`src/rtl/pipe_ctrl_pkg.sv`:
```
// Shared definitions for the pipeline-front control logic.
//   state_e     : fetch controller states (INIT, RUN, FLUSH, HALT)
//   HALT_OPCODE : encoding of the HALT instruction seen in IF/ID
//   REG_ZERO    : architectural zero register, never a real hazard source
package pipe_ctrl_pkg;

    typedef enum logic [1:0] {
        INIT  = 2'd0,
        RUN   = 2'd1,
        FLUSH = 2'd2,
        HALT  = 2'd3
    } state_e;

    localparam logic [31:0] HALT_OPCODE = 32'hFFFF_FFFF;
    localparam int unsigned REG_ZERO    = 0;

endpackage

```
`src/rtl/fetch_ctrl_hazard_detect.sv`:
```
// Combinational load-use comparator.
//   ex_mem_read_i : instruction in ID/EX is a load
//   ex_rt_i       : destination register of that load
//   id_rs_i       : source register 1 of the instruction in IF/ID
//   id_rt_i       : source register 2 of the instruction in IF/ID
//   hazard_o      : the IF/ID instruction needs the load result next cycle
module hazard_detect
    import pipe_ctrl_pkg::*;
#(
    parameter int REG_W = 5
) (
    input  logic             ex_mem_read_i,
    input  logic [REG_W-1:0] ex_rt_i,
    input  logic [REG_W-1:0] id_rs_i,
    input  logic [REG_W-1:0] id_rt_i,
    output logic             hazard_o
);

    // A load into the zero register produces nothing to wait for.
    assign hazard_o = ex_mem_read_i
                   && (ex_rt_i != REG_W'(REG_ZERO))
                   && ((ex_rt_i == id_rs_i) || (ex_rt_i == id_rt_i));

endmodule

```
`src/rtl/fetch_ctrl.sv`:
```
// Fetch-stage sequencer: drives PC load/select, IF/ID load/clear and the
// ID/EX bubble, arbitrating branch redirect, halt, load-use stall and
// debug single-step gating. Keeps saturating stall/flush counters.
//   clock, reset_n      : rising-edge clock, async active-low reset
//   branch_taken        : branch resolved taken this cycle
//   id_rs, id_rt        : sources of the IF/ID instruction
//   id_halt             : IF/ID instruction is HALT
//   ex_mem_read, ex_rt  : ID/EX load flag and destination
//   step_mode, step_req : debug single-step enable and advance pulse
//   resume              : leave HALT
//   pc_write, pc_src    : PC load enable and mux select (1 = branch target)
//   ifid_write/flush    : IF/ID load enable and clear-to-NOP
//   idex_bubble         : force NOP into ID/EX
//   pipe_en             : advance enable for ID/EX and later
//   halted              : registered HALT indicator
//   stall_cnt/flush_cnt : saturating debug counters
module fetch_ctrl
    import pipe_ctrl_pkg::*;
#(
    parameter int FLUSH_DEPTH = 2,
    parameter int REG_W       = 5,
    parameter int CNT_W       = 8
) (
    input  logic             clock,
    input  logic             reset_n,
    input  logic             branch_taken,
    input  logic [REG_W-1:0] id_rs,
    input  logic [REG_W-1:0] id_rt,
    input  logic             id_halt,
    input  logic             ex_mem_read,
    input  logic [REG_W-1:0] ex_rt,
    input  logic             step_mode,
    input  logic             step_req,
    input  logic             resume,
    output logic             pc_write,
    output logic             pc_src,
    output logic             ifid_write,
    output logic             ifid_flush,
    output logic             idex_bubble,
    output logic             pipe_en,
    output logic             halted,
    output logic [CNT_W-1:0] stall_cnt,
    output logic [CNT_W-1:0] flush_cnt
);

    // Flush cycles still owed after the branch cycle itself.
    localparam logic [2:0] REMAIN_RELOAD = 3'(FLUSH_DEPTH - 1);
    localparam bit         MULTI_FLUSH   = (FLUSH_DEPTH > 1);

    state_e           state_q, state_d;
    logic [2:0]       remain_q, remain_d;
    logic             resumeFlush_q, resumeFlush_d;
    logic             halted_q;
    logic [CNT_W-1:0] stallCnt_q, flushCnt_q;
    logic             stallInc, flushInc, doBranch, hazard;

    hazard_detect #(.REG_W(REG_W)) u_hazard (
        .ex_mem_read_i (ex_mem_read),
        .ex_rt_i       (ex_rt),
        .id_rs_i       (id_rs),
        .id_rt_i       (id_rt),
        .hazard_o      (hazard)
    );

    // Next state and Mealy strobes. A taken branch is resolved after the
    // per-state case so that it overrides every other request in RUN, FLUSH
    // and HALT. resumeFlush_q marks the first RUN cycle after HALT: the held
    // HALT instruction is cleared out of IF/ID instead of being decoded again.
    always_comb begin
        state_d       = state_q;
        remain_d      = remain_q;
        resumeFlush_d = 1'b0;
        pc_write      = 1'b0;
        pc_src        = 1'b0;
        ifid_write    = 1'b0;
        ifid_flush    = 1'b0;
        idex_bubble   = 1'b0;
        pipe_en       = 1'b0;
        stallInc      = 1'b0;
        flushInc      = 1'b0;
        doBranch      = 1'b0;

        case (state_q)
            INIT: begin
                ifid_flush  = 1'b1;
                idex_bubble = 1'b1;
                pipe_en     = 1'b1;
                state_d     = RUN;
            end
            RUN: begin
                if (branch_taken) begin
                    doBranch = 1'b1;
                end else if (resumeFlush_q) begin
                    pc_write   = 1'b1;
                    ifid_write = 1'b1;
                    ifid_flush = 1'b1;
                    pipe_en    = 1'b1;
                end else if (id_halt) begin
                    idex_bubble = 1'b1;
                    pipe_en     = 1'b1;
                    state_d     = HALT;
                end else if (hazard) begin
                    idex_bubble = 1'b1;
                    pipe_en     = 1'b1;
                    stallInc    = 1'b1;
                end else if (step_mode && !step_req) begin
                    pipe_en = 1'b0;
                end else begin
                    pc_write   = 1'b1;
                    ifid_write = 1'b1;
                    pipe_en    = 1'b1;
                end
            end
            FLUSH: begin
                if (branch_taken) begin
                    doBranch = 1'b1;
                end else begin
                    pc_write    = 1'b1;
                    ifid_write  = 1'b1;
                    ifid_flush  = 1'b1;
                    idex_bubble = 1'b1;
                    pipe_en     = 1'b1;
                    flushInc    = 1'b1;
                    remain_d    = remain_q - 3'd1;
                    if (remain_q == 3'd1) begin
                        state_d = RUN;
                    end
                end
            end
            HALT: begin
                if (branch_taken) begin
                    doBranch = 1'b1;
                end else begin
                    idex_bubble = 1'b1;
                    pipe_en     = 1'b1;
                    if (resume) begin
                        state_d       = RUN;
                        resumeFlush_d = 1'b1;
                    end
                end
            end
            default: begin
                state_d = INIT;
            end
        endcase

        if (doBranch) begin
            pc_write    = 1'b1;
            pc_src      = 1'b1;
            ifid_write  = 1'b1;
            ifid_flush  = 1'b1;
            idex_bubble = 1'b1;
            pipe_en     = 1'b1;
            flushInc    = 1'b1;
            if (MULTI_FLUSH) begin
                state_d  = FLUSH;
                remain_d = REMAIN_RELOAD;
            end else begin
                state_d = RUN;
            end
        end
    end

    // State, halt flag and saturating counters. halted mirrors the state
    // being entered so it rises on the same edge that enters HALT.
    always_ff @(posedge clock or negedge reset_n) begin
        if (!reset_n) begin
            state_q       <= INIT;
            remain_q      <= '0;
            resumeFlush_q <= 1'b0;
            halted_q      <= 1'b0;
            stallCnt_q    <= '0;
            flushCnt_q    <= '0;
        end else begin
            state_q       <= state_d;
            remain_q      <= remain_d;
            resumeFlush_q <= resumeFlush_d;
            halted_q      <= (state_d == HALT);
            if (stallInc && (stallCnt_q != '1)) begin
                stallCnt_q <= stallCnt_q + CNT_W'(1);
            end
            if (flushInc && (flushCnt_q != '1)) begin
                flushCnt_q <= flushCnt_q + CNT_W'(1);
            end
        end
    end

    assign halted    = halted_q;
    assign stall_cnt = stallCnt_q;
    assign flush_cnt = flushCnt_q;

endmodule

```
`config.mk`:
```
export PLATFORM = ihp-sg13g2
export DESIGN_NAME = fetch_ctrl
export DESIGN_NICKNAME = d
export VERILOG_FILES = /design/src/rtl/pipe_ctrl_pkg.sv /design/src/rtl/fetch_ctrl_hazard_detect.sv /design/src/rtl/fetch_ctrl.sv
export SDC_FILE = /design/constraint.sdc
export NUM_CORES = 1
export LEC_CHECK = 0
export BUFFER_PORTS_ARGS = -buffer_cell sg13g2_buf_1
export CAP_MARGIN = 40
export CORE_MARGIN = 20
export CORE_UTILIZATION = 45
export CTS_BUF_LIST = sg13g2_buf_8
export DETAILED_ROUTE_END_ITERATION = 12
export GPL_TIMING_DRIVEN = 0
export HOLD_SLACK_MARGIN = 0.12
export PLACE_DENSITY = 0.72
export SYNTH_ARGS = -nofsm -noshare
export SYNTH_HDL_FRONTEND = slang
export SYNTH_SLANG_ARGS = --single-unit
```
`constraint.sdc`:
```
create_clock -name clock -period 1.44 [get_ports clock]
set_input_delay 0.072 -clock clock [delete_from_list [all_inputs] [get_ports clock]]
set_output_delay 0.072 -clock clock [all_outputs]
set_load 0.02 [all_outputs]
```
# --- Word level (Yosys, flattened, before mapping) ---
# Cells that the tools add are included.
word_totals:
  regBits: 23
  in_bits: 23
  out_inout_bits: 23
  wordCells: 80
op_classes:
  n_addsub: 3
  n_eq_ne: 10
  muxes: 48
  n_reduce_logical: 13
ops:
  columns: ["cell", "n"]
  rows:
  - ["two-way mux 1 bit", 32]
  - ["adder 8 x 1 -> 8 bit (second input constant)", 2]
  - ["two-way mux 2 bit", 8]
  - ["!= test 8 bit (second input constant)", 2]
  - ["equality test 5 bit", 2]
  - ["two-way mux 3 bit", 3]
  - ["one-hot mux 1 bit (3 select lines)", 3]
  - ["one-hot mux 2 bit (4 select lines)", 1]
  - ["equality test 2 bit (second input constant)", 3]
  - ["logical AND 1 bit", 5]
  - ["nonzero test 5 bit", 1]
  - ["equality test 3 x 1 -> 1 bit (second input constant)", 1]
  - ["OR reduction 3 bit", 1]
  - ["subtractor 3 x 1 -> 3 bit (second input constant)", 1]
  - ["equality test 2 x 1 -> 1 bit (second input constant)", 1]
  - ["logical NOT 2 bit", 1]
  - ["!= test 2 x 1 -> 1 bit (second input constant)", 1]
  - ["one-hot mux 1 bit (2 select lines)", 1]
  - ["AND reduction 2 bit", 1]
  - ["nonzero test 2 bit", 1]
  - ["OR reduction 2 bit", 1]
  - ["logical NOT 1 bit", 1]
  - ["logical OR 1 bit", 1]

# --- Depth between registers and ports, before layout ---
# Gate-level depths: netlist (run 1).
logic_depth:
  ltp_word: 9
  depth_mapped: 7
  depth_no_buf: 5

# --- Modules after synthesis ---
# Synthesis (run 1) repeated with hierarchy kept, for this count alone.
hier_totals:
  cells_unflattened: 144
  hier_area_um2: 2391.3
by_module_without_submodules:
  columns: ["mod", "instances", "cells_per_inst", "area_each_um2", "seq_area_each_um2"]
  rows:
  - ["fetch_ctrl", 1, 127, 2162.7, 1126.7]
  - ["hazard_detect", 1, 17, 228.6, 0.0]

# --- Worst setup path before layout (run 1) ---
# No wires, ideal clock.
synth_timing:
  path_type: "register to register"
  from: "reg flushCnt_q[0] (netlist: flush_cnt[0])"
  to: "reg flushCnt_q[5] (netlist: flush_cnt[5])"
  setup_time_ns: 0.125
  arrival_ns: 0.889
  required_ns: 1.315
  slack_ns: 0.426
  path_stages_with_launch: 6
  n_path_buf: 0
  period_less_slack_ns: 1.014
  path_cell_list: "dfrbpq_1 -> and2_1 -> and4_1 -> a21oi_1 -> nand4_1 -> xnor2_1"
synth_via:
  elab_chain_cells: 2
  word_cells_on_any_way: 3
  cone_classes: "add/sub (1); eq/ne (1); reduce/logical (1)"
synth_lines:
  columns: ["item", "line", "rtl"]
  rows:
  - ["start, declared", "fetch_ctrl.sv:54", "logic [CNT_W-1:0] stallCnt_q, flushCnt_q;"]
  - ["start signal, assigned", "fetch_ctrl.sv:183", "flushCnt_q <= flushCnt_q + CNT_W'(1);"]
  - ["branches (longest 2 deep; another with adder 8 x 1 -> 8 bit)", null, null]
# Several ways; the timed one is not identified.
# A chain may end at the register's enable or synchronous reset.

# --- Final worst setup path (run 1) ---
layout_timing:
  from: "reg state_q[0]"
  to: "out pc_write"
layout_via:
  elab_chain_cells: 4
  word_cells_on_any_way: 7
  cone_classes: "eq/ne (3); mux (3); reduce/logical (1)"
layout_lines:
  columns: ["item", "line", "rtl"]
  rows:
  - ["start, declared", "fetch_ctrl.sv:50", "state_e state_q, state_d;"]
  - ["start signal, assigned", "fetch_ctrl.sv:175", "state_q <= state_d;"]
  - ["equality test 2 x 1 -> 1 bit or equality test 2 bit (tied branches)", "fetch_ctrl.sv:83", "case (state_q)"]
  - ["OR reduction 3 bit (no source line)", null, null]
  - ["two-way mux 1 bit", null, null]
  - ["two-way mux 1 bit (*)", "fetch_ctrl.sv:147", "if (doBranch) begin"]
  - ["end, declared", "fetch_ctrl.sv:35", "output logic pc_write,"]
# Mark *: on every way between the ends. The rest lies on a longest branch, timed or not.

==> impl_results.md, run 1 <==
- Die Ht: 112 um
- GR Util Metal3: 7.53%
- RSZ-0062 raised after global routing: no
- Grt Metal4 use: 0%
- Most used routing layer: Metal2
- Placed cells: 190
- Count leader, synth: dfrbpq_1
- Die area: 12600 um2
- PD cells: 802 nW/um2
- Worst-path clk slew: 0.03 ns
- Area Overhead vs Synth: 22.5%
- Most instantiated cells after synthesis: dfrbpq_1, xor2_1, nand2_1, o21ai_1
- Syn Area/Cell: 16.9 um2
- Detailed placer's ending HPWL: 4.11 mm
- CTS Buffer Depth: 2
- Largest net degree at the start of global routing: 9
- CP Data Required Time: 1.37 ns
- Cell area after layout: 2870 um2
- WHS: 0.218 ns
- Area occupied by multi-input gates: 1120 um2
- Peak Freq: 0.780 GHz
- FP Rows: 18
- Setup crit end kind: primary output
- Final nets: 222
- Ys flop type: dfrbpq_1
- Syn nets: 162
- GRT overflow: 0
- Area after DPL: 2710 um2
- Crit path time final: 1.28 ns
- Synth area leaders: dfrbpq_1, xor2_1, xnor2_1
- Drt total wl: 4.96 mm
- Postcts setup bufs: 0
- Worst EP arrival: 1.21 ns
- Total clock buffers created by CTS: 5
- Metal2 Use GR: 16.9%
- Drt drc: 0
- Initial antenna violation count: 0
- Post-synth cell types: 27
- H-tree depth: 2
- Worst slack, placed: 0.199 ns
- Number of vias per cell: 5.86
- Die X: 112 um
- Post-layout util: 58.9%
- Final Setup Violations: 0
- Crit-path max FO: 8
- GRT Util Overall: 5.79%
- Worst Hold Class: in2async
- Actual slew at the worst max-slew pin: 0.244 ns
- R2R cell count: 5
- Gpl congestion: 0.523
- Lkg Pwr: 138 nW
- Via count: 1161
- Syn Inst Count: 139
- WL/cell: 25.1 um
- Max-fanout violation count: 0
- Status: finished, final reports clean
- Share of cells above drive strength 1: 5.05%
- Sinks on Clock Net: 23
- Pwr Total: 2.30 mW
- Share of the synthesized area in the top cell type: 48.1%
- Setup slack after layout: 0.158 ns
- Ports: 46
- Clk_skew: 0.00322 ns
- Final Max Tran Viols: 0
- Max-cap violations: 0
- Setup TNS: 0 ns
- Vias in the first global route: 1180
- Diodes inserted: 0
- Pre-antenna DRT Iters: 4
- CTS root buf: buf_8
- Max VDD drop: 0.00859 V
- CTS tree: done
- # port buffers: 44
- Worst skew pair latency: 0.14 ns
- Sequential share of the synthesized area: 48.1%
- DR iter-0 viols: 71
- Startpoint types: flip-flop
- Starting Density: 48.1%
- N_taps: 0
- Mapped Area: 2340 um2
- Hold Violations, Final: 0
- Fillcell total: 273
- Crit Path Class: reg2out
- First-pass GRT wire length: 7.79 mm
- Area leader, netlist: dfrbpq_1
- YS warnings: 1
- Slew HR: 90.3%
- FF+latch count, synth: 23
- Non-filler instance count after layout: 198
- Core Region: 4870 um2
- Sequential cell area: 1130 um2
- ANT nets after route: 0
- Final Cycle Share: 89.0%
registers in the layout (all words and copies together) (netlist names):
| signal | count |
|---|---|
| state_q | 2 |
| stall_cnt | 8 |
| remain_q | 3 |
| resumeFlush_q | 1 |
| flush_cnt | 8 |
| halted | 1 |
routing by layer:
layer | routed length, um | up-vias | part of all wire (%)
Metal5 | 7 | - | 0.14
Metal4 | 121 | 3 | 2.4
Metal3 | 1820 | 34 | 37
Metal2 | 3020 | 518 | 61
Metal1 | - | 606 | -
placed cells by master, fill, tap and decap left out, types with 2 or more instances in the layout:
cell type      instances
mux2_1                 4
nor2b_1                5
nand3_1                5
nor4_2                 2
and4_1                 2
dlygate4sd3_1          2
xnor2_1                8
a22oi_1                4
inv_1                 10
and2_1                 4
nand4_1                2
buf_8                  6
xor2_1                14
nor3_1                 9
dfrbpq_1              23
buf_1                 53
a21oi_1                4
nand2_1               13
a21o_1                 2
o21ai_1               10
nor2_1                 9
kinds of logic (layout without fill, tap and decap cells):
family	after synthesis	after routing	synth area share (%)
muxes	4	4	3.10
AOI/OAI and AO/OA	20	20	8.36
and+or+nand+nor	57	57	22.7
buffers and inverters	13	72	4.11
xor gates and xnor gates	22	22	13.6
DFF	23	23	48.1
worst max-delay path: stages (launching register included):
cell and delay (ns):
dfrbpq_1 0.19, buf_1 0.11, buf_1 0.18, nand2_1 0.13, nor3_1 0.13, o21ai_1 0.07, nand2_1 0.06, buf_1 0.07
buf_1 0.13
report_power, final:
part / switching, mW / internal (mW)
clock network: 0.157 / 0.258
logic: 0.385 / 0.256
registers: 0.118 / 1.13
final cells by class:
cell class / count / share of cell area, %
sequential: 23 / 39.3
multi-input combinational: 103 / 39.0
timing repair buffer: 53 / 14.0
clock buffer: 5 / 4.11
inverter: 9 / 1.71
buffer: 4 / 1.64
clock inverter: 1 / 0.190
worst paths after layout:
| path | start | endpoint | slack [ns] |
|---|---|---|---|
| max | state_q[0] | pc_write | 0.16 |
| min reg2reg | flush_cnt[1] | flush_cnt[1] | 0.29 |
| min in group clock | flush_cnt[1] | flush_cnt[1] | 0.29 |
| max reg2reg | state_q[1] | flush_cnt[5] | 0.22 |
| min | reset_n | state_q[1] | 0.22 |
| max in group asynchronous | reset_n | stall_cnt[2] | 0.90 |
repair_timing:
| item | CTS | global route |
|---|---|---|
| hold buffers | 2 | 0 |
| gates resized for setup | 0 | 0 |
| hold endpoints to repair | 2 | 0 |
(Power assumes the default switching activity.)
==> run 2, diff against run 1 <==
--- a/config.mk
+++ b/config.mk
@@ -7,13 +7,16 @@
 export LEC_CHECK = 0
 export BUFFER_PORTS_ARGS = -buffer_cell sg13g2_buf_1
 export CAP_MARGIN = 40
+export CELL_PAD_IN_SITES_DETAIL_PLACEMENT = 1
+export CELL_PAD_IN_SITES_GLOBAL_PLACEMENT = 2
 export CORE_MARGIN = 20
-export CORE_UTILIZATION = 45
+export CORE_UTILIZATION = 33
 export CTS_BUF_LIST = sg13g2_buf_8
 export DETAILED_ROUTE_END_ITERATION = 12
 export GPL_TIMING_DRIVEN = 0
 export HOLD_SLACK_MARGIN = 0.12
-export PLACE_DENSITY = 0.72
+export MAX_ROUTING_LAYER = Metal4
+export PLACE_DENSITY_LB_ADDON = 0.1
 export SYNTH_ARGS = -nofsm -noshare
 export SYNTH_HDL_FRONTEND = slang
 export SYNTH_SLANG_ARGS = --single-unit
==> impl_results.md, run 2 (synthesis gave the netlist of run 1 again) <==
- Status: finished, final reports clean
- Postcts setup bufs: 0 (unchanged)
- Die area: 15400 um2 (+23%)
- N_taps: 0 (unchanged)
- Delay-heaviest family, CP: buffers and inverters
- Final nets: 222 (unchanged)
- GRT overflow: 0 (unchanged)
- Crit-path cells: dlygate4sd3_1 -> buf_1 -> buf_1 -> buf_1 -> buf_1
- Crit path depth: 5 (-3)
- FP Rows: 21 (+3)
- Metal3 WL: 2.44 mm (+34%)
- Detailed placer's ending HPWL: 4.26 mm (+3.7%)
- Actual slew at the worst max-slew pin: 0.266 ns (+0.0218 ns)
- Ports: 46 (unchanged)
- CP max stage delay: 0.35 ns (+0.16 ns)
- Clk_skew: 0.00224 ns (-0.000986 ns)
- # port buffers: 44 (unchanged)
- Area Overhead vs Synth: 22.9%
- Worst-path clk slew: 0.03 ns (about the same)
- GRT Util Overall: 6.74% (+0.96 points)
- Flop pwr share: 54.2% (about the same)
- CTS tree: done
- ANT nets after route: 0 (unchanged)
- Crit path time final: 1.32 ns (+0.0382 ns)
- Final Max Tran Viols: 0 (unchanged)
- Startpoint types: input pin
- Max VDD drop: 0.00352 V (-59%)
- WL/cell: 26.1 um (+4.0%)
- Crit-path max FO: 8 (unchanged)
- Peak Freq: 0.757 GHz (-2.9%)
- Max-fanout violation count: 0 (unchanged)
- Hold Violations, Final: 0 (unchanged)
- First-pass GRT wire length: 8.30 mm (+6.6%)
- Drt total wl: 5.16 mm (+4.0%)
- WL Metal4: 9 um (-93%)
- Max-cap violations: 0 (unchanged)
- CP Data Required Time: 1.40 ns (+0.03 ns)
- Setup crit end kind: asynchronous set/reset pin
- Die X: 124 um (+11%)
- Number of vias per cell: 5.72 (-2.4%)
- Cell area after layout: 2880 um2 (+0.32%)
- Most common cell after layout, fill and taps aside: buf_1
- Die Ht: 124 um (+11%)
- Clock power frac: 18.4% (+0.3 points)
- Initial antenna violation count: 0 (unchanged)
- RSZ-0062 raised after global routing: no
- Metal2 WL: 2.71 mm (-10%)
- Slowest CP cell: dlygate4sd3_1
- Worst EP arrival: 1.28 ns (+0.07 ns)
- Hold path start: id_halt
- Combinational Power Share: 27.4% (-0.5 points)
- Total clock buffers created by CTS: 5 (unchanged)
- CTS root buf: buf_8
- Most frequent cells in the layout: buf_1, dfrbpq_1, xor2_1, nand2_1
- RR Startpoint: state_q[1]
- Slack of the worst reg-to-reg path: 0.22 ns (about the same)
- Final Cycle Share: 91.7% (+2.7 points)
- Share of cells above drive strength 1: 5.05% (unchanged)
- Psw: 0.664 mW (+0.58%)
- Vias in the first global route: 1260 (+6.8%)
- Setup TNS: 0 ns (unchanged)
- Pint: 1.64 mW (about the same)
- CP Buf/Inv Count: 5 (+1)
- DR iter-0 viols: 73 (+2.8%)
- Worst skew pair latency: 0.14 ns (about the same)
- Final Setup Violations: 0 (unchanged)
- Lkg Pwr: 230 nW (+66%)
- R2r endpoint: flush_cnt[5]
- CTS Buffer Depth: 2 (unchanged)
- Pre-antenna DRT Iters: 4 (unchanged)
- R2R cell count: 5 (unchanged)
- H-tree depth: 2 (unchanged)
- Largest net degree at the start of global routing: 9 (unchanged)
- CP startpoint: reset_n
- Sinks on Clock Net: 23 (unchanged)
- Crit Path Class: in2async
- Worst Hold Class: in2reg
- Slew HR: 89.4% (-0.87 points)
- Starting Density: 35.1% (-13 points)
- Diodes inserted: 0 (unchanged)
- PD cells: 801 nW/um2 (-0.11%)
- Via count: 1133 (-2.4%)
- Setup crit end: flush_cnt[3]
- Gpl congestion: 0.690 (+32%)
- Area after DPL: 2710 um2 (-0.27%)
- Sw Ratio: 28.8% (+0.11 points)
- Drt drc: 0 (unchanged)
- Crit-path most repeated cell: buf_1
- Core Region: 6670 um2 (+37%)
-- run 2: cell types whose count changed in the layout (fill, tap and decap cells not counted) --
cell / delta
buf_1: -1
dlygate4sd3_1: +1
-- run 2: layout make-up --
type / instances / area, um2
fillers: 484 / 3790
flip-flops and latches: 23 / 1130
multi-input cells: 103 / 1120
repair buffers: 53 / 412
clock buffers: 5 / 118
inverters: 9 / 49.0
plain buffers: 4 / 47.2
clock inverters: 1 / 5.44
-- run 2: power by group through the flow --
stage | logic, mW | registers [mW] | clock network (mW)
4_1_cts | 0.643 | 1.25 | 0.433
3_5_place_dp | 0.636 | 1.26 | 0
6_report | 0.633 | 1.25 | 0.424
5_1_grt | 0.705 | 1.28 | 0.458
2_1_floorplan | 0.368 | 1.29 | 0
3_3_place_gp | 0.614 | 1.25 | 0
-- run 2: routing by layer --
metal	share of wire (%)	track usage, %
Metal2	53	12.2
Metal5	0	-
Metal4	0.17	0
Metal3	47	7.75
-- run 2: worst min-delay path, stage by stage --
cell and delay (ns):
buf_1 0.08, nor2b_1 0.08, a22oi_1 0.10, nor3_1 0.06
-- run 2: worst min-delay path by stage --
stage / end / slack (ns) / depth (start not counted)
3_5_place_dp: halted / 0.20 / 2
6_report: halted / 0.28 / 4
5_1_grt: halted / 0.30 / 4
3_3_place_gp: halted / 0.22 / 2
4_1_cts: halted / 0.28 / 4
2_1_floorplan: flush_cnt[0] / 0.17 / 0
-- run 2: repair_timing --
item,4_1_cts,5_1_grt
resized for setup,0,0
hold buffers,3,0
endpoints found under the hold margin,3,0
-- run 2: stage by stage --
| stage | power, mW | hold WS, ns | worst slack, ns | cells | util [%] |
|---|---|---|---|---|---|
| finish | 2.31 | 0.285 | 0.120 | 198 | 43.2 |
| floorplan | 1.66 | 0.169 | 0.426 | 139 | - |
| detailed placement | 1.89 | 0.198 | 0.122 | 189 | 40.6 |
| CTS | 2.33 | 0.282 | 0.0905 | 198 | 43.2 |
| global route | 2.44 | 0.304 | 0.0275 | 198 | 43.2 |
| global placement | 1.86 | 0.217 | 0.247 | 183 | 39.9 |
==> run 3, diff against run 2 <==
--- a/config.mk
+++ b/config.mk
@@ -10,7 +10,7 @@
 export CELL_PAD_IN_SITES_DETAIL_PLACEMENT = 1
 export CELL_PAD_IN_SITES_GLOBAL_PLACEMENT = 2
 export CORE_MARGIN = 20
-export CORE_UTILIZATION = 33
+export CORE_UTILIZATION = 34
 export CTS_BUF_LIST = sg13g2_buf_8
 export DETAILED_ROUTE_END_ITERATION = 12
 export GPL_TIMING_DRIVEN = 0
@@ -19,4 +19,5 @@
 export PLACE_DENSITY_LB_ADDON = 0.1
 export SYNTH_ARGS = -nofsm -noshare
 export SYNTH_HDL_FRONTEND = slang
+export SYNTH_HIERARCHICAL = 1
 export SYNTH_SLANG_ARGS = --single-unit
==> impl_results.md, run 3 <==
- Status: finished, final reports clean
- N_taps: 0 (unchanged)
- # port buffers: 45 (+2.3%)
- Worst slack, placed: -0.0154 ns (-0.137 ns)
- Setup slack after layout: 0.193 ns (+0.0732 ns)
- Post-synth cell types: 28 (+3.7%)
- Max-cap violations: 0 (unchanged)
- Most frequent cells in the layout: buf_1, dfrbpq_1, nor2_1, a21oi_1, nand2_1
- Worst Hold Class: in2reg
- Gpl congestion: 0.680 (-1.4%)
- First-pass GRT wire length: 8.55 mm (+3.0%)
- Die X: 124 um (-0.31%)
- CP Data Required Time: 1.47 ns (+0.07 ns)
- CTS root buf: buf_8
- CP Buf/Inv Count: 2 (-3)
- Most common cell after layout, fill and taps aside: buf_1
- H-tree depth: 2 (unchanged)
- Hold path start: branch_taken
- WHS: 0.235 ns (-0.0495 ns)
- Clk_skew: 0.00196 ns (-0.000276 ns)
- Vias in the first global route: 1301 (+3.3%)
- Largest net degree at the start of global routing: 9 (unchanged)
- YS warnings: 4 (+3)
- Hold Violations, Final: 0 (unchanged)
- GRT Util Overall: 6.86% (+0.12 points)
- Drt drc: 0 (unchanged)
- Crit path time final: 1.25 ns (-0.0732 ns)
- Synth area leaders: dfrbpq_1, mux2_1, a21oi_1
- Share of the synthesized area in the top cell type: 47.1% (-0.99 points)
- CTS tree: done
- Number of vias per cell: 5.76 (+0.64%)
- Grt Metal4 use: 0% (unchanged)
- Startpoint types: input pin
- Slew HR: 89.8% (+0.45 points)
- Worst skew pair latency: 0.14 ns (about the same)
- Max-fanout violation count: 0 (unchanged)
- Sinks on Clock Net: 23 (unchanged)
- Syn Area/Cell: 16.6 um2 (-1.5%)
- Count leader, synth: dfrbpq_1
- Fillcell total: 484 (unchanged)
- Actual slew at the worst max-slew pin: 0.255 ns (-0.0112 ns)
- DR iter-0 viols: 63 (-14%)
- Share of cells above drive strength 1: 7.39% (+2.3 points)
- ANT nets after route: 0 (unchanged)
- GRT overflow: 0 (unchanged)
- Ys flop type: dfrbpq_1
- Lkg Pwr: 225 nW (-1.9%)
- Final Max Tran Viols: 0 (unchanged)
- WL/cell: 25.7 um (-1.3%)
- Core Region: 6630 um2 (-0.57%)
- Drt total wl: 5.22 mm (+1.2%)
- PD cells: 798 nW/um2 (-0.42%)
- RR Startpoint: state_q[0]
- CTS Buffer Depth: 2 (unchanged)
- Worst-path clk slew: 0.03 ns (about the same)
- Sequential cell area: 1130 um2 (unchanged)
- Pre-antenna DRT Iters: 4 (unchanged)
- Most instantiated cells after synthesis: dfrbpq_1, nor2_1, a21oi_1, nand2_1
- Area occupied by multi-input gates: 1190 um2 (+6.2%)
- Delay-heaviest family, CP: simple AND/OR/NAND/NOR gates
- Die area: 15300 um2 (-0.62%)
- Setup crit end kind: flip-flop
- Peak Freq: 0.802 GHz (+5.9%)
- Crit-path cells: buf_1 -> xor2_1 -> nor3_2 -> nand3_1 -> a21oi_1 -> nand2b_1 -> nor4_2 -> buf_2 -> and4_1 -> nor2_1
- Area Overhead vs Synth: 22.0%
- CP max stage delay: 0.20 ns (-0.15 ns)
- Initial antenna violation count: 0 (unchanged)
- Starting Density: 36.1% (+0.94 points)
- Diodes inserted: 0 (unchanged)
- GR Util Metal3: 7.93% (+0.18 points)
- Die Ht: 124 um (-0.31%)
- Slowest CP cell: nor4_2
- Metal2 Use GR: 12.3% (+0.15 points)
- Final Cycle Share: 86.6% (-5.1 points)
- Via count: 1169 (+3.2%)
- FP Rows: 21 (unchanged)
- Crit-path max FO: 5 (-3)
- Final nets: 227 (+2.3%)
- FF+latch count, synth: 23 (unchanged)
- Total clock buffers created by CTS: 5 (unchanged)
- Mapped Area: 2390 um2 (+2.1%)
- Area leader, netlist: dfrbpq_1
- Most used routing layer: Metal2
- Crit Path Class: in2reg
- Syn Inst Count: 144 (+3.6%)
- Max VDD drop: 0.00406 V (+15%)
- Final Setup Violations: 0 (unchanged)
- CP startpoint: ex_rt[3]
- Detailed placer's ending HPWL: 4.24 mm (-0.56%)
- Ports: 46 (unchanged)
- RSZ-0062 raised after global routing: no
- Worst EP arrival: 1.28 ns (about the same)
- Post-layout util: 44.0% (+0.85 points)
- Syn nets: 167 (+3.1%)
- Sequential share of the synthesized area: 47.1% (-0.99 points)
==> run 3: cell types whose count changed after synthesis, sizes merged, moves of 4 or more <==
cell and change:
mux2 +4, xnor2 -4, nor2 +5, inv -4, xor2 -7, a21oi +9
nand2b +7
==> run 3: cell families (layout without fill, tap and decap cells) <==
group	count (synthesis)	count (layout)	synth area share (%)
flip-flops	23	23	47.1
multiplexers	8	8	6.15
XOR/XNOR	11	11	6.68
AND/OR/NAND/NOR	71	71	27.5
buffers and inverters	8	67	3.41
AO/OA/AOI/OAI	23	23	9.10
==> run 3: final timing paths <==
kind,endpoint,slack (ns),depth (start not counted)
hold reg to reg,flush_cnt[7],0.31,1
min in group asynchronous,flush_cnt[1],0.37,2
hold / removal,remain_q[1],0.24,4
setup / recovery,stall_cnt[4],0.19,10
setup reg to reg,stall_cnt[4],0.31,7
max in group asynchronous,stall_cnt[0],0.99,2
==> run 3: area by class of cell <==
| type | count | share of cell area (%) |
|---|---|---|
| Buffer | 3 | 1.87 |
| Inverter | 5 | 0.933 |
| Clock inverter | 1 | 0.187 |
| Sequential cell | 23 | 38.6 |
| Multi-Input combinational cell | 113 | 40.7 |
| Timing Repair Buffer | 53 | 13.6 |
| Clock buffer | 5 | 4.04 |
==> run 3: power breakdown <==
| part | total [mW] | internal, mW | switching (mW) |
|---|---|---|---|
| clock | 0.418 | 0.258 | 0.159 |
| combinational | 0.672 | 0.301 | 0.371 |
| sequential | 1.24 | 1.12 | 0.120 |
==> run 3: metrics by stage <==
stage,total power [mW],area (um2),instances,TNS (ns)
after floorplan,1.69,2390,144,0
after global placement,1.89,2720,189,0
after detailed placement,1.92,2750,194,-0.0154
after CTS,2.35,2890,201,0
after global routing,2.46,2920,203,0
final,2.33,2920,203,0
==> run 3: metal layers <==
metal,up-vias,routed length (um),part of all wire (%)
Metal2,523,2810,54
Metal5,-,0,0
Metal3,7,2380,46
Metal4,0,25,0.48
Metal1,639,-,-
==> run 3: tightest hold or removal path, cell delays in order <==
cell     delay, ns
buf_1         0.08
buf_8         0.09
a21oi_1       0.03
a21o_1        0.07
==> run 3: what timing repair did <==
action / in CTS / in global routing
setup endpoints to repair: 0 / 4
resized for setup: 0 / 2
setup buffers: 0 / 2
endpoints found under the hold margin: 1 / 0
hold buffers: 1 / 0
